Note: the PDK is modified. The flow below ran on ASAP7 with modified .lib files, in which the cells' delays, pin capacitances and power were randomly rescaled. The results are therefore not those of the original ASAP7. The other PDK files (.lef, .gds, wire RC) are unchanged.

--- src/rtl/seq_mul_param.sv ---
// seq_mul_param: iterative shift-add multiplier that sits beside the ALU in
// the execute stage.
// The operands are converted to unsigned magnitudes when the operation is
// accepted. One partial product is added per CALC cycle. The sign is applied
// once, in FIN.
//
// Parameters
//   WIDTH      operand width, legal range 4..32; the product is 2*WIDTH bits
//   EARLY_EXIT 1 = leave CALC as soon as the remaining multiplier bits are 0
//
// Ports
//   clk      rising-edge clock
//   rst      asynchronous active-low reset
//   start    request, sampled only while idle
//   sgn      1 = two's complement operands, sampled with start
//   a, b     multiplicand / multiplier, sampled with start
//   busy     high from the accept edge up to the done edge
//   done     one-cycle pulse, product valid in that cycle
//   product  result, held until the next done
module seq_mul_param #(
  parameter int WIDTH      = 16,
  parameter bit EARLY_EXIT = 1'b0
) (
  input  logic               clk,
  input  logic               rst,
  input  logic               start,
  input  logic               sgn,
  input  logic [WIDTH-1:0]   a,
  input  logic [WIDTH-1:0]   b,
  output logic               busy,
  output logic               done,
  output logic [2*WIDTH-1:0] product
);

  localparam int PW = 2 * WIDTH;
  localparam int CW = $clog2(WIDTH + 1);

  typedef enum logic [1:0] {IDLE, CALC, FIN} state_t;

  state_t          r_state;
  logic [PW-1:0]   r_ma;      // multiplicand, pre-shifted by the bits consumed so far
  logic [WIDTH-1:0] r_mb;     // remaining multiplier bits
  logic [PW-1:0]   r_acc;
  logic [CW-1:0]   r_cnt;
  logic            r_neg;
  logic            r_busy;
  logic            r_done;
  logic [PW-1:0]   r_product;

  logic             w_a_neg;
  logic             w_b_neg;
  logic [WIDTH-1:0] w_a_mag;
  logic [WIDTH-1:0] w_b_mag;
  logic [WIDTH-1:0] w_mb_nxt;
  logic             w_last;

  // Negating the most negative value wraps back to itself. Read as unsigned,
  // that is exactly 2^(WIDTH-1), which is the magnitude we want.
  assign w_a_neg  = sgn & a[WIDTH-1];
  assign w_b_neg  = sgn & b[WIDTH-1];
  assign w_a_mag  = w_a_neg ? (~a + WIDTH'(1)) : a;
  assign w_b_mag  = w_b_neg ? (~b + WIDTH'(1)) : b;

  assign w_mb_nxt = r_mb >> 1;
  assign w_last   = (r_cnt == CW'(1)) || (EARLY_EXIT && (w_mb_nxt == '0));

  always_ff @(posedge clk or negedge rst) begin
    if (!rst) begin
      r_state   <= IDLE;
      r_ma      <= '0;
      r_mb      <= '0;
      r_acc     <= '0;
      r_cnt     <= '0;
      r_neg     <= 1'b0;
      r_busy    <= 1'b0;
      r_done    <= 1'b0;
      r_product <= '0;
    end else begin
      r_done <= 1'b0;
      case (r_state)
        IDLE: begin
          if (start) begin
            r_ma    <= {{WIDTH{1'b0}}, w_a_mag};
            r_mb    <= w_b_mag;
            r_neg   <= w_a_neg ^ w_b_neg;
            r_acc   <= '0;
            r_cnt   <= CW'(WIDTH);
            r_busy  <= 1'b1;
            r_state <= CALC;
          end
        end
        CALC: begin
          if (r_mb[0]) r_acc <= r_acc + r_ma;
          r_ma  <= r_ma << 1;
          r_mb  <= w_mb_nxt;
          r_cnt <= r_cnt - CW'(1);
          if (w_last) r_state <= FIN;
        end
        FIN: begin
          // A zero magnitude negates to zero, so neg cannot produce -0.
          r_product <= r_neg ? (~r_acc + PW'(1)) : r_acc;
          r_done    <= 1'b1;
          r_busy    <= 1'b0;
          r_state   <= IDLE;
        end
        default: r_state <= IDLE;
      endcase
    end
  end

  assign busy    = r_busy;
  assign done    = r_done;
  assign product = r_product;

endmodule

--- config.mk ---
export PLATFORM = asap7
export DESIGN_NAME = seq_mul_param
export DESIGN_NICKNAME = d
export VERILOG_FILES = /design/src/rtl/seq_mul_param.sv
export SDC_FILE = /design/constraint.sdc
export NUM_CORES = 1
export LEC_CHECK = 0
export BUFFER_PORTS_ARGS = -buffer_cell BUFx4_ASAP7_75t_R
export CORE_AREA = 1.5 1.5 25.7 13.9
export CORNER = TC
export DETAILED_ROUTE_END_ITERATION = 10
export DIE_AREA = 0 0 27.2 15.4
export PLACE_DENSITY = 0.69
export SYNTH_ARGS = -nofsm -noshare
export SYNTH_HDL_FRONTEND = slang
export SYNTH_SLANG_ARGS = --single-unit
export TC_NLDM_LIB_FILES = /design/modified/asap7sc7p5t_AO_RVT_TT_nldm_211120.lib /design/modified/asap7sc7p5t_INVBUF_RVT_TT_nldm_220122.lib /design/modified/asap7sc7p5t_OA_RVT_TT_nldm_211120.lib /design/modified/asap7sc7p5t_SIMPLE_RVT_TT_nldm_211120.lib /design/modified/asap7sc7p5t_SEQ_RVT_TT_nldm_220123.lib
--- constraint.sdc ---
# times in ps, capacitances in fF
create_clock -name clk -period 1650 [get_ports clk]
set_input_delay 165 -clock clk [delete_from_list [all_inputs] [get_ports clk]]
set_output_delay 165 -clock clk [all_outputs]
set_load 2 [all_outputs]
--- asap7_excerpts/config.mk ---
# Some lines of asap7/config.mk
# The design's config.mk overrides what is set with ?=.
export DONT_USE_CELLS          = *x1p*_ASAP7* *xp*_ASAP7*
export DONT_USE_CELLS          += SDF* ICG*
export IO_PLACER_H             ?= M4
export IO_PLACER_V             ?= M5
export PLACE_DENSITY ?= 0.60
export MIN_ROUTING_LAYER       ?= M2
export MIN_CLK_ROUTING_LAYER   ?= M4
export MAX_ROUTING_LAYER       ?= M7
--- asap7_excerpts/tech.lef ---
# Some lines of asap7/lef/asap7_tech_1x_201209.lef
LAYER M1
  TYPE ROUTING ;
  DIRECTION VERTICAL ;
  PITCH 0.036 ;
  WIDTH 0.018 ;
END M1
LAYER M2
  TYPE ROUTING ;
  DIRECTION HORIZONTAL ;
  WIDTH 0.018 ;
  PITCH 0.045 0.036 ;
END M2
LAYER M3
  TYPE ROUTING ;
  DIRECTION VERTICAL ;
  PITCH 0.036 ;
  WIDTH 0.018 ;
END M3
LAYER M4
  TYPE ROUTING ;
  DIRECTION HORIZONTAL ;
  PITCH 0.048 ;
  WIDTH 0.024 ;
END M4
LAYER M5
  TYPE ROUTING ;
  DIRECTION VERTICAL ;
  PITCH 0.048 ;
  WIDTH 0.024 ;
END M5
LAYER M6
  TYPE ROUTING ;
  DIRECTION HORIZONTAL ;
  PITCH 0.064 ;
  WIDTH 0.032 ;
END M6
LAYER M7
  TYPE ROUTING ;
  DIRECTION VERTICAL ;
  PITCH 0.064 ;
  WIDTH 0.032 ;
  TYPE ROUTING ;
  DIRECTION VERTICAL ;
END M7
# Some lines of asap7/lef/asap7sc7p5t_28_R_1x_220121a.lef
SITE asap7sc7p5t
  CLASS CORE ;
  SIZE 0.054 BY 0.270 ;
END asap7sc7p5t
--- asap7_excerpts/setRC.tcl ---
# Some lines of asap7/setRC.tcl
# Resistance in kohm and capacitance in fF, per um of wire. Final timing uses extracted values instead.
set_layer_rc -layer M2 -resistance 4.62311E-02 -capacitance 1.84542E-01
set_layer_rc -layer M3 -resistance 3.63251E-02 -capacitance 1.53955E-01
set_layer_rc -layer M4 -resistance 2.03083E-02 -capacitance 1.89434E-01
set_layer_rc -layer M5 -resistance 1.93005E-02 -capacitance 1.71593E-01
set_layer_rc -layer M6 -resistance 1.18619E-02 -capacitance 1.76146E-01
set_layer_rc -layer M7 -resistance 1.25311E-02 -capacitance 1.47030E-01
set_wire_rc -signal -resistance 3.23151E-02 -capacitance 1.73323E-01
set_wire_rc -clock -resistance 5.13971E-02 -capacitance 1.44549E-01
--- asap7_excerpts/modified/cells.lib ---
/* Modified .lib (not the original ASAP7 values) */
/* An excerpt, not the whole library; the values are the modified ones that the flow read. Cells:
   for some kinds of gate, the type with the most instances after synthesis of the first run. Some
   cells of the worst setup path after layout of the first run are included. Delay tables are given
   for some arcs of that path, cut to the rows and columns near its slews and loads. Where several
   tables fit an arc's edges, the slowest sets its delay; tables that set no delay on this path are
   left out. Further tables are examples, with their first few index points only. All files have the
   units and conditions of the first. Other cells, attributes and tables are omitted. */
/* /design/modified/asap7sc7p5t_AO_RVT_TT_nldm_211120.lib (modified) */
library (asap7sc7p5t_AO_RVT_TT_nldm_211120) {
  delay_model : table_lookup;
  capacitive_load_unit (1,ff);
  leakage_power_unit : "1pW";
  time_unit : "1ps";
  voltage_unit : "1V";
  nom_voltage : 0.7;
  lu_table_template (delay_template_7x7_x1) {
    variable_1 : input_net_transition;
    variable_2 : total_output_net_capacitance;
  }
  power_lut_template (power_template_7x7_x1) {
    variable_1 : input_transition_time;
    variable_2 : total_output_net_capacitance;
  }
  cell (AO21x1_ASAP7_75t_R) {
    area : 0.08748;
    leakage_power () {
      value : 118.906;
    }
    pin (Y) {
      direction : output;
      function : "(A1 * A2) + (B)";
      timing () {
        related_pin : "A2";
        timing_sense : positive_unate;
        timing_type : combinational;
        cell_fall (delay_template_7x7_x1) {
          index_1 ("20, 40, 80");
          index_2 ("0.72, 1.44, 2.88");
          values ( \
            "41.5427, 46.9037, 56.1909", \
            "50.3315, 55.9226, 65.533", \
            "62.5396, 68.3189, 78.0583" \
          );
        }
      }
      internal_power () {
        related_pin : "B";
        when : "(!A1 * !A2)";
        rise_power (power_template_7x7_x1) {
          index_1 ("5, 10, 20");
          index_2 ("0.72, 1.44, 2.88");
          values ( \
            "0.0677182, 0.0704344, 0.0726582", \
            "0.064931, 0.0674938, 0.0697993", \
            "0.0622001, 0.06436, 0.0672693" \
          );
        }
      }
    }
    pin (A1) {
      direction : input;
      capacitance : 0.43926;
    }
    pin (A2) {
      direction : input;
      capacitance : 0.450316;
    }
    pin (B) {
      direction : input;
      capacitance : 0.450882;
    }
  }
  cell (AOI22x1_ASAP7_75t_R) {
    area : 0.1458;
    pin (Y) {
      direction : output;
      function : "(!A1 * !B1) + (!A1 * !B2) + (!A2 * !B1) + (!A2 * !B2)";
      timing () {
        related_pin : "A2";
        timing_sense : negative_unate;
        timing_type : combinational;
        when : "(A1 * !B1 * B2)";
        cell_rise (delay_template_7x7_x1) {
          index_1 ("10, 20, 40, 80");
          index_2 ("0.72, 1.44, 2.88");
          values ( \
            "22.8625, 28.1285, 38.2803", \
            "28.3944, 33.6392, 43.8966", \
            "36.618, 43.6205, 55.6092", \
            "47.5792, 56.9821, 72.9654" \
          );
        }
      }
    }
    pin (A1) {
      direction : input;
      capacitance : 0.846288;
    }
    pin (A2) {
      direction : input;
      capacitance : 0.952321;
    }
    pin (B1) {
      direction : input;
      capacitance : 0.772189;
    }
    pin (B2) {
      direction : input;
      capacitance : 0.885867;
    }
  }
}
/* /design/modified/asap7sc7p5t_INVBUF_RVT_TT_nldm_220122.lib (modified) */
library (asap7sc7p5t_INVBUF_RVT_TT_nldm_211120) {
  lu_table_template (delay_template_7x7_x1) {
    variable_1 : input_net_transition;
    variable_2 : total_output_net_capacitance;
  }
  cell (BUFx2_ASAP7_75t_R) {
    area : 0.0729;
    leakage_power () {
      value : 148.704;
    }
    pin (Y) {
      direction : output;
      function : "A";
      timing () {
        related_pin : "A";
        timing_sense : positive_unate;
        timing_type : combinational;
        cell_rise (delay_template_7x7_x1) {
          index_1 ("5, 10, 20");
          index_2 ("1.44, 2.88");
          values ( \
            "32.2215, 38.53", \
            "35.6038, 41.7798", \
            "41.7505, 47.9682" \
          );
        }
      }
    }
    pin (A) {
      direction : input;
      capacitance : 0.406052;
    }
  }
  cell (INVx1_ASAP7_75t_R) {
    area : 0.04374;
    leakage_power () {
      value : 33.2532;
    }
    pin (Y) {
      direction : output;
      function : "!A";
      timing () {
        related_pin : "A";
        timing_sense : negative_unate;
        timing_type : combinational;
        cell_rise (delay_template_7x7_x1) {
          index_1 ("5, 10");
          index_2 ("0.72, 1.44");
          values ( \
            "7.87415, 11.219", \
            "9.91727, 13.2421" \
          );
        }
      }
    }
    pin (A) {
      direction : input;
      capacitance : 0.638526;
    }
  }
}
/* /design/modified/asap7sc7p5t_OA_RVT_TT_nldm_211120.lib (modified) */
library (asap7sc7p5t_OA_RVT_TT_nldm_211120) {
  lu_table_template (delay_template_7x7_x1) {
    variable_1 : input_net_transition;
    variable_2 : total_output_net_capacitance;
  }
  cell (OA21x2_ASAP7_75t_R) {
    area : 0.10206;
    leakage_power () {
      value : 156.483;
    }
    pin (Y) {
      direction : output;
      function : "(A1 * B) + (A2 * B)";
    }
    pin (A1) {
      direction : input;
      capacitance : 0.52695;
    }
    pin (A2) {
      direction : input;
      capacitance : 0.555646;
    }
    pin (B) {
      direction : input;
      capacitance : 0.544021;
    }
  }
  cell (OA221x2_ASAP7_75t_R) {
    area : 0.23328;
    pin (Y) {
      direction : output;
      function : "(A1 * B1 * C) + (A1 * B2 * C) + (A2 * B1 * C) + (A2 * B2 * C)";
      timing () {
        related_pin : "B2";
        timing_sense : positive_unate;
        timing_type : combinational;
        when : "(A1 * !A2 * !B1 * C)";
        cell_fall (delay_template_7x7_x1) {
          index_1 ("10, 20, 40");
          index_2 ("1.44, 2.88");
          values ( \
            "61.2433, 68.4903", \
            "66.5245, 73.7522", \
            "78.7778, 85.9718" \
          );
        }
      }
    }
    pin (A1) {
      direction : input;
      capacitance : 0.822751;
    }
    pin (A2) {
      direction : input;
      capacitance : 0.881702;
    }
    pin (B1) {
      direction : input;
      capacitance : 0.805214;
    }
    pin (B2) {
      direction : input;
      capacitance : 0.866927;
    }
    pin (C) {
      direction : input;
      capacitance : 0.853218;
    }
  }
}
/* /design/modified/asap7sc7p5t_SIMPLE_RVT_TT_nldm_211120.lib (modified) */
library (asap7sc7p5t_SIMPLE_RVT_TT_nldm_211120) {
  lu_table_template (delay_template_7x7_x1) {
    variable_1 : input_net_transition;
    variable_2 : total_output_net_capacitance;
  }
  power_lut_template (power_template_7x7_x1) {
    variable_1 : input_transition_time;
    variable_2 : total_output_net_capacitance;
  }
  cell (AND2x2_ASAP7_75t_R) {
    area : 0.08748;
    leakage_power () {
      value : 188.73;
    }
    pin (Y) {
      direction : output;
      function : "(A * B)";
      timing () {
        related_pin : "A";
        timing_sense : positive_unate;
        timing_type : combinational;
        cell_rise (delay_template_7x7_x1) {
          index_1 ("5, 10");
          index_2 ("1.44, 2.88");
          values ( \
            "29.6286, 35.0921", \
            "31.4755, 36.9225" \
          );
        }
      }
    }
    pin (A) {
      direction : input;
      capacitance : 0.45916;
    }
    pin (B) {
      direction : input;
      capacitance : 0.500006;
    }
  }
  cell (MAJx2_ASAP7_75t_R) {
    area : 0.13122;
    leakage_power () {
      value : 234.003;
    }
    pin (Y) {
      direction : output;
      function : "(A * B) + (A * C) + (B * C)";
      timing () {
        related_pin : "C";
        timing_sense : positive_unate;
        timing_type : combinational;
        when : "(!A * B)";
        cell_fall (delay_template_7x7_x1) {
          index_1 ("80, 160");
          index_2 ("1.44, 2.88");
          values ( \
            "82.586, 89.4486", \
            "102.564, 110.118" \
          );
        }
      }
    }
    pin (A) {
      direction : input;
      capacitance : 0.460166;
    }
    pin (B) {
      direction : input;
      capacitance : 0.868337;
    }
    pin (C) {
      direction : input;
      capacitance : 0.738438;
    }
  }
  cell (NAND2x1_ASAP7_75t_R) {
    area : 0.08748;
    leakage_power () {
      value : 59.3031;
    }
    pin (Y) {
      direction : output;
      function : "(!A) + (!B)";
      timing () {
        related_pin : "A";
        timing_sense : negative_unate;
        timing_type : combinational;
        cell_rise (delay_template_7x7_x1) {
          index_1 ("5, 10, 20");
          index_2 ("0.72, 1.44, 2.88");
          values ( \
            "12.3487, 15.8761, 22.7561", \
            "14.3901, 18.0333, 24.8903", \
            "18.7433, 22.3179, 29.2598" \
          );
        }
      }
    }
    pin (A) {
      direction : input;
      capacitance : 1.02979;
    }
    pin (B) {
      direction : input;
      capacitance : 1.02994;
    }
  }
  cell (NOR2x1_ASAP7_75t_R) {
    area : 0.08748;
    leakage_power () {
      value : 105.04;
    }
    pin (Y) {
      direction : output;
      function : "(!A * !B)";
      timing () {
        related_pin : "B";
        timing_sense : negative_unate;
        timing_type : combinational;
        cell_rise (delay_template_7x7_x1) {
          index_1 ("40, 80, 160");
          index_2 ("0.72, 1.44");
          values ( \
            "24.4539, 31.8457", \
            "31.0445, 41.1185", \
            "39.4153, 52.8551" \
          );
        }
      }
    }
    pin (A) {
      direction : input;
      capacitance : 0.75102;
    }
    pin (B) {
      direction : input;
      capacitance : 0.762885;
    }
  }
  cell (OR3x1_ASAP7_75t_R) {
    area : 0.08748;
    leakage_power () {
      value : 107.677;
    }
    pin (Y) {
      direction : output;
      function : "(A) + (B) + (C)";
    }
    pin (A) {
      direction : input;
      capacitance : 0.585594;
    }
    pin (B) {
      direction : input;
      capacitance : 0.547531;
    }
    pin (C) {
      direction : input;
      capacitance : 0.547815;
    }
  }
  cell (OR5x1_ASAP7_75t_R) {
    area : 0.11664;
    pin (Y) {
      direction : output;
      function : "(A) + (B) + (C) + (D) + (E)";
      timing () {
        related_pin : "C";
        timing_sense : positive_unate;
        timing_type : combinational;
        cell_fall (delay_template_7x7_x1) {
          index_1 ("20, 40");
          index_2 ("0.72, 1.44, 2.88, 5.76");
          values ( \
            "82.6296, 90.7509, 103.778, 125.004", \
            "89.5401, 97.7045, 110.691, 131.929" \
          );
        }
      }
    }
    pin (A) {
      direction : input;
      capacitance : 0.511494;
    }
    pin (B) {
      direction : input;
      capacitance : 0.46497;
    }
    pin (C) {
      direction : input;
      capacitance : 0.463326;
    }
    pin (D) {
      direction : input;
      capacitance : 0.46395;
    }
    pin (E) {
      direction : input;
      capacitance : 0.500885;
    }
  }
  cell (TIEHIx1_ASAP7_75t_R) {
    area : 0.04374;
    leakage_power () {
      value : 0.552405;
    }
    pin (H) {
      direction : output;
      function : "1";
    }
  }
  cell (XNOR2x2_ASAP7_75t_R) {
    area : 0.16038;
    leakage_power () {
      value : 139.557;
    }
    pin (Y) {
      direction : output;
      function : "(A * B) + (!A * !B)";
      timing () {
        related_pin : "A";
        timing_sense : positive_unate;
        timing_type : combinational;
        when : "B";
        cell_rise (delay_template_7x7_x1) {
          index_1 ("5, 10");
          index_2 ("1.44, 2.88, 5.76");
          values ( \
            "33.7396, 39.4337, 49.2121", \
            "35.5185, 41.2118, 50.9922" \
          );
        }
      }
      internal_power () {
        related_pin : "B";
        when : "!A";
        rise_power (power_template_7x7_x1) {
          index_1 ("5, 10");
          index_2 ("1.44, 2.88");
          values ( \
            "0.318299, 0.323394", \
            "0.315726, 0.320609" \
          );
        }
      }
    }
    pin (A) {
      direction : input;
      capacitance : 1.07965;
    }
    pin (B) {
      direction : input;
      capacitance : 1.04379;
    }
  }
}
/* /design/modified/asap7sc7p5t_SEQ_RVT_TT_nldm_220123.lib (modified) */
library (asap7sc7p5t_SEQ_RVT_TT_nldm_220123) {
  lu_table_template (delay_template_7x7) {
    variable_1 : input_net_transition;
    variable_2 : total_output_net_capacitance;
  }
  power_lut_template (passive_power_template_7x1) {
    variable_1 : input_transition_time;
  }
  cell (DFFASRHQNx1_ASAP7_75t_R) {
    area : 0.37908;
    leakage_power () {
      value : 225.073;
    }
    pin (QN) {
      direction : output;
      function : "IQN";
      timing () {
        related_pin : "CLK";
        timing_sense : non_unate;
        timing_type : rising_edge;
        cell_fall (delay_template_7x7) {
          index_1 ("20, 40, 80");
          index_2 ("1.44, 2.88, 5.76");
          values ( \
            "121.376, 138.828, 164.616", \
            "132.253, 149.71, 175.506", \
            "148.032, 165.494, 191.297" \
          );
        }
      }
    }
    pin (CLK) {
      direction : input;
      capacitance : 0.347174;
      internal_power () {
        when : "(!D * !RESETN * !SETN * !QN)";
        rise_power (passive_power_template_7x1) {
          index_1 ("5, 10, 20");
          values ( \
            "0.144188, 0.142618, 0.139983" \
          );
        }
      }
    }
    pin (D) {
      direction : input;
      capacitance : 0.421259;
    }
    pin (RESETN) {
      direction : input;
      capacitance : 0.554842;
    }
    pin (SETN) {
      direction : input;
      capacitance : 0.809588;
    }
    ff (IQN,IQNN) {
      clear : "!SETN";
      clocked_on : "CLK";
      next_state : "!D";
      preset : "!RESETN";
    }
  }
}
(results with the modified .lib)
### Word level (Yosys, flattened, before mapping)

Cells that the tools add are included.

* add/subtract/negate cells: 5
* eq/ne operators: 6
* muxes and demuxes: 18
* bitwise operators: 6
* reductions and logical operators: 8

Operators with widths (number)
* 32-bit two-way mux: 4
* 32-bit case mux with 2 select lines: 2
* 16-bit two-way mux: 3
* 16-bit by 1-bit adder with 16-bit output (second input constant): 2
* 32-bit by 1-bit adder with 32-bit output (second input constant): 1
* 32-bit adder: 1
* 16-bit inverter: 2
* 32-bit inverter: 1
* 16-bit case mux with 2 select lines: 1
* 5-bit case mux with 2 select lines: 1
* 2-bit AND reduction: 4
* 2-bit inequality test (second input constant): 3
* 5-bit by 1-bit == test with 1-bit output (second input constant): 1
* 5-bit two-way mux: 1
* 5-bit by 1-bit subtractor with 5-bit output (second input constant): 1
* 2-bit two-way mux: 2
* 2-bit case mux with 2 select lines: 1
* 2-bit nonzero test: 2
* 3-bit AND reduction: 1
* 1-bit AND: 2
* 2-bit by 1-bit == test with 1-bit output (second input constant): 1
* 2-bit == test (second input constant): 1
* 2-bit logical NOT: 1
* 1-bit two-way mux: 2
* 2 further kinds: 2

* register bits: 122
* bits of input ports: 36
* output and inout bits: 34
* logic and storage cells: 52

### Depth between registers and ports, before layout

Gate-level depths: netlist of the first run.

* depth in word-level cells: 5
* depth in mapped cells: 11

### Least setup slack after synthesis of the first run

Ideal clock, no wire load.

* path type: register to register
* start point: reg r_acc[0]
* end point: reg r_acc[18]
* library setup time: 51.0 ps
* arrival: 693.1 ps
* path slack: 905.9 ps
* stages on the path, launching flop included: 12
* path buffers: 1
* period minus slack after synthesis: 744.1 ps
* cells stage by stage: DFFASRHQNx1 > BUFx3 > NOR2x1 > FAx1 > MAJx2 > OA221x2 > OR5x1 > AND3x1 > OA21x2 > XNOR2x2 > AO21x1 > OA21x2

* longest elaborated chain between the ends: 3

Ends and longest elaborated chain
* start: declaration: RTL line 43 `logic [PW-1:0] r_acc;`
* start signal: assignment: RTL line 93 `if (r_mb[0]) r_acc <= r_acc + r_ma;`
* 32-bit adder: RTL line 93
* 32-bit two-way mux: RTL line 93
* 32-bit case mux with 2 select lines: RTL line 80 `case (r_state)`

Every way passes these cells. The select of a mux whose other input is x is not followed.
A chain may end at the register's enable or synchronous reset.

### Worst setup path in the final report of the first run

* start point: reg r_acc[0]
* end point: reg r_acc[30]

Same word-level chain as after synthesis.

### Use of the excerpt's cells after synthesis of the first run

Cells by type
* DFFASRHQNx1: number 122, area of all instances 46.248 sq um
* BUFx2: number 96, area of all instances 6.998 sq um
* AO21x1: number 94, area of all instances 8.223 sq um
* INVx1: number 78, area of all instances 3.412 sq um
* OA21x2: number 70, area of all instances 7.144 sq um
* AND2x2: number 67, area of all instances 5.861 sq um
* XNOR2x2: number 65, area of all instances 10.425 sq um
* NAND2x1: number 49, area of all instances 4.287 sq um
* OR3x1: number 34, area of all instances 2.974 sq um
* NOR2x1: number 33, area of all instances 2.887 sq um
* MAJx2: number 20, area of all instances 2.624 sq um
* AOI22x1: number 18, area of all instances 2.624 sq um
* OR5x1: number 7, area of all instances 0.816 sq um
* OA221x2: number 1, area of all instances 0.233 sq um
* TIEHIx1: number 1, area of all instances 0.044 sq um
* other types (28): number 312, area of all instances 40.328 sq um
* all cells: number 1067, area of all instances 145.129 sq um

### Worst setup path after layout of the first run, arc by arc

With extracted wires. A load is pins plus wire; the timer also models wire resistance, so a delay can differ from the table's value at that load.

* path type: register to register
* clock arrival at the launching flip-flop: 142.4 ps

Arc by arc
* DFFASRHQNx1: arc CLK->QN, edges rise->fall, input wire delay 0.0 ps, slew at the input 22.4 ps, load 5.65 fF, cell delay 164.7 ps
* NOR2x1: arc B->Y, edges fall->rise, input wire delay 0.5 ps, slew at the input 109.7 ps, load 1.23 fF, cell delay 42.2 ps
* FAx1: arc CI->CON, edges rise->fall, input wire delay 0.1 ps, slew at the input 53.7 ps, load 2.26 fF, cell delay 70.5 ps
* MAJx2: arc C->Y, edges fall->fall, input wire delay 0.3 ps, slew at the input 87.9 ps, load 1.79 fF, cell delay 86.2 ps
* OA221x2: arc B2->Y, edges fall->fall, input wire delay 0.1 ps, slew at the input 31.1 ps, load 2.14 fF, cell delay 76.7 ps
* OR5x1: arc C->Y, edges fall->fall, input wire delay 0.2 ps, slew at the input 34.4 ps, load 1.88 fF, cell delay 99.6 ps
* AO31x2: arc A2->Y, edges fall->fall, input wire delay 0.3 ps, slew at the input 45.2 ps, load 2.30 fF, cell delay 53.1 ps
* AO21x1: arc A2->Y, edges fall->fall, input wire delay 0.4 ps, slew at the input 23.3 ps, load 2.48 fF, cell delay 54.9 ps
* AO21x1: arc A2->Y, edges fall->fall, input wire delay 0.4 ps, slew at the input 39.3 ps, load 1.80 fF, cell delay 57.9 ps
* AO21x1: arc A1->Y, edges fall->fall, input wire delay 0.1 ps, slew at the input 32.0 ps, load 1.10 fF, cell delay 52.2 ps
* AOI22x1: arc A2->Y, edges fall->rise, input wire delay 0.1 ps, slew at the input 25.5 ps, load 0.59 fF, cell delay 29.6 ps

* arrival: 932.7 ps
* required time: 1743.7 ps
* path slack: 811.0 ps

(results with the modified .lib)
==> metrics.csv, run 1 <==
stage,metric,value,unit
synthesis,syn_area,145.1,um^2
clock_tree,cts_buffers,17,
synthesis,synthCells,1067,
detailed_routing,routed_wl,3268,um
clock_tree,clkLatencyLatePin,147,ps
synthesis,yosys.cell_types.count,43,
detailed_routing,drt-pass1-iter-count,4,
die,start_util,49.49,%
power,ir_drop,0.9973,mV
clock_tree,cts_sinks,122,
clock_tree,clk_pin_slew,23,ps
detailed_routing,viasPerCell,8.227,
setup_path,required,1744,ps
setup_path,critPathArrivalTime,933,ps
finish,utilization,54.90,%
synthesis,yosysSeqAreaShare,31.87,%
synthesis,synth_warnings,1,
die,std_cell_rows,45,
grt,grt_usage,9.402,%
placed_design,portBuffers,69,
detailed_routing,routedWlPerCell,2.551,um
timing,slew_headroom,10.25,%
timing,finalCriticalPeriod,839.0,ps
die,coreArea,293.3,um^2
timing,timing.setup.tns,0,ps
synthesis,syn_area_per_cell,0.1360,um^2
die,num_io_pins,70,
die,die_w,27.20,um
synthesis,ys.flop_type,DFFASRHQNx1,
grt,grt_use_m2,25.71,%
clock_tree,cts_tree,built,
timing,hold_viol_final,0,
clock_tree,cts.htree.levels,4,
timing,drv_slew,0,
grt,top_usage_layer,M2,
finish,diodes,0,
timing,tightest_slew,287.2,ps
timing,fmax,1192,MHz
synthesis,synth.top_cell.area_share,31.87,%
grt,grt_max_degree,94,
timing,finalSetupViolCount,0,
synthesis,synth_top_cells_by_area,"DFFASRHQNx1, XNOR2x2, AO21x1",
placed_design,dpl.hpwl,2506,um
clock_tree,root_buffer,BUFx8,
setup_path,start_kind,flip-flop,
timing,skew,12.30,ps
grt,use_m4,4.390,%
timing,post-route-period-util,50.85,%
die,dieArea,418.9,um^2
clock_tree,ctsResizeCount,0,
detailed_routing,drc_errors,0,
finish,finalNetCount,1216,
grt,grt_first_pass_wirelength,4969,um
synthesis,synth_area_leader_cell,DFFASRHQNx1,
finish,area_growth,10.95,%
worst_hold_path,worstHoldPathType,input pin to asynchronous set/reset pin,
grt,grt_overflow_total,0,
die,die_y,15.40,um
placed_design,place_congestion,0.6062,
power,p_per_area,3787,nW/um^2
status,outcome,"finished, final reports clean",
clock_tree,hold_buffers,0,
setup_path,criticalPathCategory,flip-flop to flip-flop,
setup_path,crit_path_end_kind,flip-flop,
finish,drive_above_1_share,36.10,%
setup_path,crit_fanout,8,
timing,rsz0062_at_grt,no,
power,p_leak,112.8,nW
grt,grt_pass1_vias,9020,
synthesis,synth_seq_cells,122,
grt,use_m3,14.77,%
detailed_routing,drt_iter0_markers,220,
clock_tree,post-cts-setup-buffers,0,
synthesis,synthArstFlopShare,100.0,%
clock_tree,clockBufferDepth,2,
detailed_routing,ant_nets,0,
detailed_routing,dr_total_vias,10540,
run,drv_cap,0,
Yosys cell counts (31+ instances only):
| master | instances |
|---|---|
| DFFASRHQNx1 | 122 |
| BUFx2 | 96 |
| AO21x1 | 94 |
| INVx1 | 78 |
| OA21x2 | 70 |
| AND2x2 | 67 |
| XNOR2x2 | 65 |
| OAI21x1 | 51 |
| NAND2x1 | 49 |
| XOR2x2 | 45 |
| OR3x1 | 34 |
| NOR2x1 | 33 |
| AND3x1 | 31 |
cell families (layout without fill, tap and decap cells):
group,after synthesis,after routing,synth area share [%]
adder cells (fa/ha/maj),21,21,1.949
flip-flops,122,122,31.87
other,1,122,0.03014
buffers and inverters,188,191,8.047
AND/OR/NAND/NOR,285,285,18.34
XOR/XNOR,110,110,12.16
AO/OA/AOI/OAI,340,340,27.61
flip-flops by register name, indices dropped and copies added, names as in the netlist:
name,cells
r_cnt,5
r_state,2
r_neg,1
done,1
r_ma,32
busy,1
r_mb,16
r_acc,32
product,32
cell type report:
type                    count  area, um^2
inverters                  78       3.412
clock inverters             3      0.1750
tie cells                 122       5.336
multi-input cells         756       87.16
repair buffers             82       8.952
fillers                  1514       132.3
well taps                  90       2.624
clock buffers              28       7.115
flip-flops and latches    122       46.25
routing by layer:
layer / vias up / part of all wire (%) / wire (um)
M1: 3817 / - / -
M2: 5946 / 45 / 1468
M3: 706 / 40 / 1302
M4: 68 / 13 / 435
M5: 2 / 1.8 / 59
M6: 0 / 0.031 / 1
M7: - / 0 / 0
through the flow:
step	instance area, um^2	hold WS [ps]	power (mW)	setup WS (ps)	instances
6_report	161.0	8.078	0.6098	811.0	1281
2_1_floorplan	150.4	106.7	0.4659	905.9	1188
3_3_place_gp	153.7	111.2	0.5225	822.9	1250
4_1_cts	161.0	4.925	0.6065	814.0	1281
3_5_place_dp	153.7	111.6	0.5274	817.9	1250
5_1_grt	161.0	3.973	0.6389	786.3	1281
layout by cell type (no fill, tap or decap), types with 45 or more instances in the layout:
cell,n
OAI21x1,51
INVx1,78
TIEHIx1,122
AND2x2,67
OA21x2,70
DFFASRHQNx1,122
XNOR2x2,65
BUFx4,68
AO21x1,94
NAND2x1,49
XOR2x2,45
worst paths after layout:
check	slack, ps	depth (start not counted)	end	startpoint
min	8	1	done	rst
max	811	10	r_acc[30]	r_acc[0]
max in group asynchronous	1435	2	r_ma[0]	rst
max reg2reg	811	10	r_acc[30]	r_acc[0]
min reg2reg	113	1	r_mb[1]	r_mb[1]
min in group clk	82	2	r_mb[15]	b[15]
worst max-delay path: stages (launching register included):
cell	delay [ps]
DFFASRHQNx1	165
NOR2x1	42
FAx1	71
MAJx2	86
OA221x2	77
OR5x1	100
AO31x2	53
AO21x1	55
AO21x1	58
AO21x1	52
AOI22x1	30
report_power, final:
part / switching (mW) / internal [mW] / total [mW] / leakage [nW]
registers: 0.0780 / 0.0748 / 0.153 / 15.7
clock network: 0.0330 / 0.0451 / 0.0782 / 12.1
logic: 0.218 / 0.160 / 0.379 / 85.0
total: 0.329 / 0.280 / 0.610 / 113
(Power assumes the default switching activity.)
==> inputs of run 2 (changes only) <==
- PLACE_DENSITY: 0.69 -> 0.72
- clock period: 1650 -> 727 ps (I/O delays scaled with it)
(results with the modified .lib)
==> run 2 against run 1 <==
  * The run now ends with negative setup slack unresolved
  * First-iteration DRC count increased by 4.5%
  * Routed wire length increased by 6.4%
  * Maximum frequency increased by 8.4%
  * Design area increased by 8.4%
  * Sequential share of layout area decreased by 2.2 points
  * Worst hold slack improved by 0.29 ps
  * Core utilization increased by 4.6 points
  * Clock power increased by 140%
  * Cell count increased by 7.1%
  * Critical endpoint unchanged
  * Largest power group unchanged
==> metrics.csv, run 2 (synthesis gave the netlist of run 1 again) <==
stage,metric,value,unit
clock_tree,clockBufferDepth,2,
timing,hold_viol_final,0,
power,ir_drop,2.308,mV
die,std_cell_rows,45,
power,p_leak,136.1,nW
finish,fin_cells,1372,
grt,grt_first_pass_wirelength,5205,um
power,p_per_area,8631,nW/um^2
setup_path,critPathTopFamily,compound AO/OA/AOI/OAI gates,
clock_tree,cts_sinks,122,
worst_hold_path,worstHoldPathType,input pin to flip-flop,
finish,fillers,1444,
detailed_routing,ant_nets,0,
detailed_routing,wl_m2,1523,um
clock_tree,root_buffer,BUFx8,
run,drv_cap,0,
setup_path,cp-startpoint,r_ma[0],
placed_design,place_congestion,0.6278,
setup_path,criticalPathCategory,flip-flop to flip-flop,
timing,drv_slew,0,
timing,finalSetupViolCount,14,
setup_path,slowest_delay,151,ps
die,die_y,15.40,um
timing,timing.setup.tns,-271.4,ps
detailed_routing,routed.top_layer,M6,
clock_tree,clkLatencyLatePin,146,ps
finish,most-common-layout-cells,"DFFASRHQNx1, TIEHIx1, BUFx6f",
die,die_w,27.20,um
setup_path,crit_top_cell,AO21x1,
die,dieArea,418.9,um^2
die,coreArea,293.3,um^2
finish,drive_above_1_share,41.03,%
placed_design,dpl.hpwl,2735,um
setup_path,rr_startpoint,r_ma[0],
setup_path,slowest_stage,DFFASRHQNx1,
setup_path,required,831,ps
status,violations,negative setup slack,
clock_tree,clk_pin_slew,23,ps
setup_path,crit_fanout,5,
die,start_util,49.49,%
status,outcome,finished with violations,
clock_tree,cts.htree.levels,4,
placed_design,placed_cells,1328,
setup_path,start_kind,flip-flop,
setup_path,cp_cell_sequence,"NOR2x2, FAx1, MAJx2, OA221x2, OR5x1, AO31x2, AO21x1, AO21x1, AO21x1, AOI22x1",
timing,setup_slack,-46.71,ps
detailed_routing,routed_wl,3478,um
clock_tree,cts_buffers,17,
timing,slew_headroom,29.52,%
placed_design,portBuffers,69,
setup_path,crit_path_end_kind,flip-flop,
grt,grt_pass1_vias,9332,
timing,skew,9.833,ps
grt,grt_usage,9.907,%
clock_tree,cts_tree,built,
finish,diodes,0,
detailed_routing,drc_errors,0,
timing,finalCriticalPeriod,773.7,ps
detailed_routing,dr_wl_m3,1292,um
timing,post-route-period-util,106.4,%
grt,grt_max_degree,64,
detailed_routing,dr_total_vias,11110,
detailed_routing,drt-pass1-iter-count,4,
finish,utilization,59.53,%
finish,area_growth,20.29,%
die,num_io_pins,70,
worst_hold_path,worstHoldStart,b[14],
timing,rsz0062_at_grt,yes,
detailed_routing,wl_m4,605,um
finish,finalNetCount,1306,
timing,fmax,1292,MHz
grt,grt_overflow_total,0,
detailed_routing,viasPerCell,8.101,
setup_path,critPathArrivalTime,878,ps
detailed_routing,routedWlPerCell,2.535,um
power,power,1.507,mW
detailed_routing,drt_iter0_markers,230,
timing,tightest_slew,225.5,ps
setup_path,worst-path-buf-inv,0,
==> run 2: cell count changes in the layout (fill, tap and decap cells not counted), sizes merged <==
cell	change
BUF	+89
INV	+2
==> run 2: cell type report <==
class	instances	area, um^2	share of cell area, %
tap	90	2.624	1.503
clock inverter	5	0.3353	0.1921
inverter	78	3.426	1.963
sequential	122	46.25	26.49
timing repair buffer	172	21.64	12.39
tie	122	5.336	3.057
clock buffer	27	7.290	4.176
multi-input combinational	756	87.68	50.23
==> run 2: per-stage QoR <==
step                hold slack, ps  setup WS, ps  cell area, um^2
floorplan                    32.07        -10.84            150.6
global placement             92.07        -25.08            165.2
detailed placement           91.54        -33.94            165.2
CTS                         0.3886        -42.07            174.0
global route                 4.687        -61.26            174.6
finish                       8.365        -46.71            174.6
==> run 2: worst reg2reg max path: cells and delay by family (launching register included) <==
kind	cells	stage delay [ps]
simple gates	2	133
flops	1	151
fa+ha+maj	2	143
compound gates	6	307
==> run 2: worst paths after layout <==
check,depth (start not counted),to,slack [ps]
max,10,r_acc[30],-47
min,3,r_mb[15],8
max reg2reg,10,r_acc[30],-47
min reg2reg,1,r_mb[1],110
max in group asynchronous,4,r_ma[13],624
min in group asynchronous,4,product[22],22
==> run 2: metal layers <==
metal,vias up,global-route usage [%]
M7,-,0
M4,77,5.869
M6,0,0
M5,2,1.612
M3,872,14.44
M1,3997,-
M2,6166,27.53
==> run 2: where the power goes <==
part | internal, mW | total, mW | switching (mW) | leakage [nW]
sequential | 0.170 | 0.286 | 0.116 | 15.7
clock | 0.106 | 0.187 | 0.0806 | 12.6
combinational | 0.432 | 1.03 | 0.602 | 108
==> run 2: repair_timing <==
item,4_1_cts,5_1_grt
setup buffers,4,2
pin swaps,12,21
hold buffers,7,0
hold endpoints to repair,67,0
endpoints found under the setup margin,14,20
==> inputs of run 3 (changes only) <==
- PLACE_DENSITY: 0.72 -> 0.76
(results with the modified .lib)
==> run 3 against run 2 <==
  * The flow still finishes with violations (negative setup slack)
  * Via count shrank 0.37%
  * Register-to-register slack is essentially flat
  * First-iteration DRC count rose by 37%
  * Cell count up 0.15%
  * Maximum frequency is essentially flat
==> metrics.csv, run 3 (synthesis gave the netlist of run 1 again) <==
stage,metric,value,unit
detailed_routing,drt-pass1-iter-count,4,
detailed_routing,ant_nets,0,
finish,fin_cells,1374,
timing,drv_slew,0,
detailed_routing,drc_errors,0,
clock_tree,clockBufferDepth,2,
grt,use_m3,15.29,%
grt,grt_overflow_total,0,
timing,finalSetupViolCount,11,
timing,skew,9.594,ps
power,power,1.504,mW
setup_path,required,830,ps
die,start_util,49.49,%
detailed_routing,dr_total_vias,11070,
clock_tree,root_buffer,BUFx8,
power,internal_power,709.8,uW
timing,setup_slack,-46.34,ps
clock_tree,cts_buffers,17,
timing,timing.setup.tns,-230.6,ps
setup_path,slowest_delay,152,ps
setup_path,critPathTopFamily,compound AO/OA/AOI/OAI gates,
setup_path,crit_fanout,4,
status,violations,negative setup slack,
grt,grt_use_m2,27.32,%
setup_path,crit_path_end_kind,flip-flop,
die,num_io_pins,70,
setup_path,rr_worst_depth,10,
power,p_switching,794.2,uW
setup_path,criticalPathCategory,flip-flop to flip-flop,
finish,area_growth,20.23,%
power,p_leak,136.8,nW
finish,final_cell_area,174.5,um^2
worst_hold_path,worstHoldPathType,input pin to asynchronous set/reset pin,
clock_tree,cts.htree.levels,4,
timing,rsz0062_at_grt,yes,
die,die_w,27.20,um
power,p_comb_share,68.9,%
detailed_routing,drt_iter0_markers,316,
setup_path,crit_top_cell,AO21x1,
placed_design,placed_cells,1324,
setup_path,slowest_stage,DFFASRHQNx1,
timing,post-route-period-util,106.4,%
power,pwr-share-seq,18.7,%
die,dieArea,418.9,um^2
setup_path,cp_cell_sequence,"NOR2x2, FAx1, MAJx2, OA221x2, OR5x1, AO31x2, AO21x1, AO21x1, AO21x1, AOI22x1",
status,outcome,finished with violations,
die,std_cell_rows,45,
timing,finalCriticalPeriod,773.3,ps
grt,top_usage_layer,M2,
placed_design,portBuffers,69,
power,p_per_area,8620,nW/um^2
timing,slew_headroom,2.465,%
power,ir_drop,3.024,mV
grt,grt_first_pass_wirelength,5259,um
timing,hold_viol_final,0,
finish,drive_above_1_share,40.97,%
timing,tightest_slew,312.1,ps
grt,grt_pass1_vias,9391,
clock_tree,clkLatencyLatePin,146,ps
clock_tree,cts_sinks,122,
timing,fmax,1293,MHz
finish,most-common-layout-cells,"DFFASRHQNx1, TIEHIx1, BUFx6f",
setup_path,crit_cells,10,
setup_path,worst-path-buf-inv,0,
grt,grt_usage,9.980,%
placed_design,placedInstanceArea,164.6,um^2
run,drv_cap,0,
placed_design,place_congestion,0.6300,
finish,multi_input_area,87.28,um^2
finish,final-seq-area,46.25,um^2
placed_design,dpl.hpwl,2734,um
grt,use_m4,5.208,%
detailed_routing,routed_wl,3523,um
detailed_routing,routedWlPerCell,2.564,um
die,coreArea,293.3,um^2
finish,utilization,59.50,%
detailed_routing,viasPerCell,8.059,
finish,diodes,0,
power,swShare,52.80,%
grt,grt_max_degree,77,
setup_path,critPathArrivalTime,877,ps
clock_tree,cts_tree,built,
clock_tree,clk_pin_slew,23,ps
die,die_y,15.40,um
power,p_clk_share,12.4,%
setup_path,start_kind,flip-flop,
finish,finalNetCount,1308,
finish,fillers,1389,
[run 3: cell count changes in the layout (fill, tap and decap cells not counted)]
cell     change
BUFx8        +6
BUFx2        +1
BUFx16f      -1
INVx3        -1
BUFx6f       +1
INVx4        -1
AND5x1       +2
INVx2        -1
AND2x4       -1
AND2x2       +1
AND5x2       -2
BUFx10       -2
[run 3: final cells by class]
class	instances	area share, %
multi-input combinational	756	50.02
sequential	122	26.50
timing repair buffer	174	12.53
clock buffer	30	4.362
tie	122	3.058
inverter	78	1.964
tap	90	1.504
clock inverter	2	0.06685
[run 3: per-layer routing]
| layer | wire (um) | share of wire (%) |
|---|---|---|
| M6 | 0 | 0 |
| M2 | 1455 | 41 |
| M5 | 55 | 1.6 |
| M4 | 619 | 18 |
| M7 | 0 | 0 |
| M3 | 1391 | 39 |
[run 3: worst paths after layout]
| check | start | endpoint | slack (ps) |
|---|---|---|---|
| worst max-delay path | r_ma[0] | r_acc[30] | -46 |
| worst min-delay path | rst | product[23] | 6 |
| worst max register to register | r_ma[0] | r_acc[30] | -46 |
| worst min register to register | r_mb[12] | r_mb[12] | 111 |
| max in group asynchronous | rst | r_ma[10] | 597 |
| min in group clk | b[14] | r_mb[14] | 22 |
[run 3: tightest hold or removal path, stage by stage]
cell	delay, ps
BUFx2	24
BUFx2	32
BUFx5	41
BUFx6f	64
[run 3: stage by stage]
stage               hold WS, ps  setup slack [ps]
floorplan                 32.07            -10.84
global placement          86.05            -31.00
detailed placement        85.59            -43.21
CTS                       15.93            -43.66
global route              6.809            -63.88
finish                    6.375            -46.34
[run 3: repair_timing]
item                                    4_1_cts  5_1_grt
cloned                                        0        0
setup buffers                                 5        6
hold buffers                                  8        0
endpoints found under the hold margin        50        0
endpoints found under the setup margin       17       21
pin swaps                                    18       11
[run 3: power groups by stage]
stage | clock (mW) | combinational [mW] | sequential, mW
floorplan | 0 | 0.851 | 0.207
global placement | 0 | 0.987 | 0.284
detailed placement | 0 | 1.00 | 0.287
CTS | 0.187 | 1.01 | 0.283
global route | 0.196 | 1.09 | 0.287
finish | 0.186 | 1.04 | 0.282
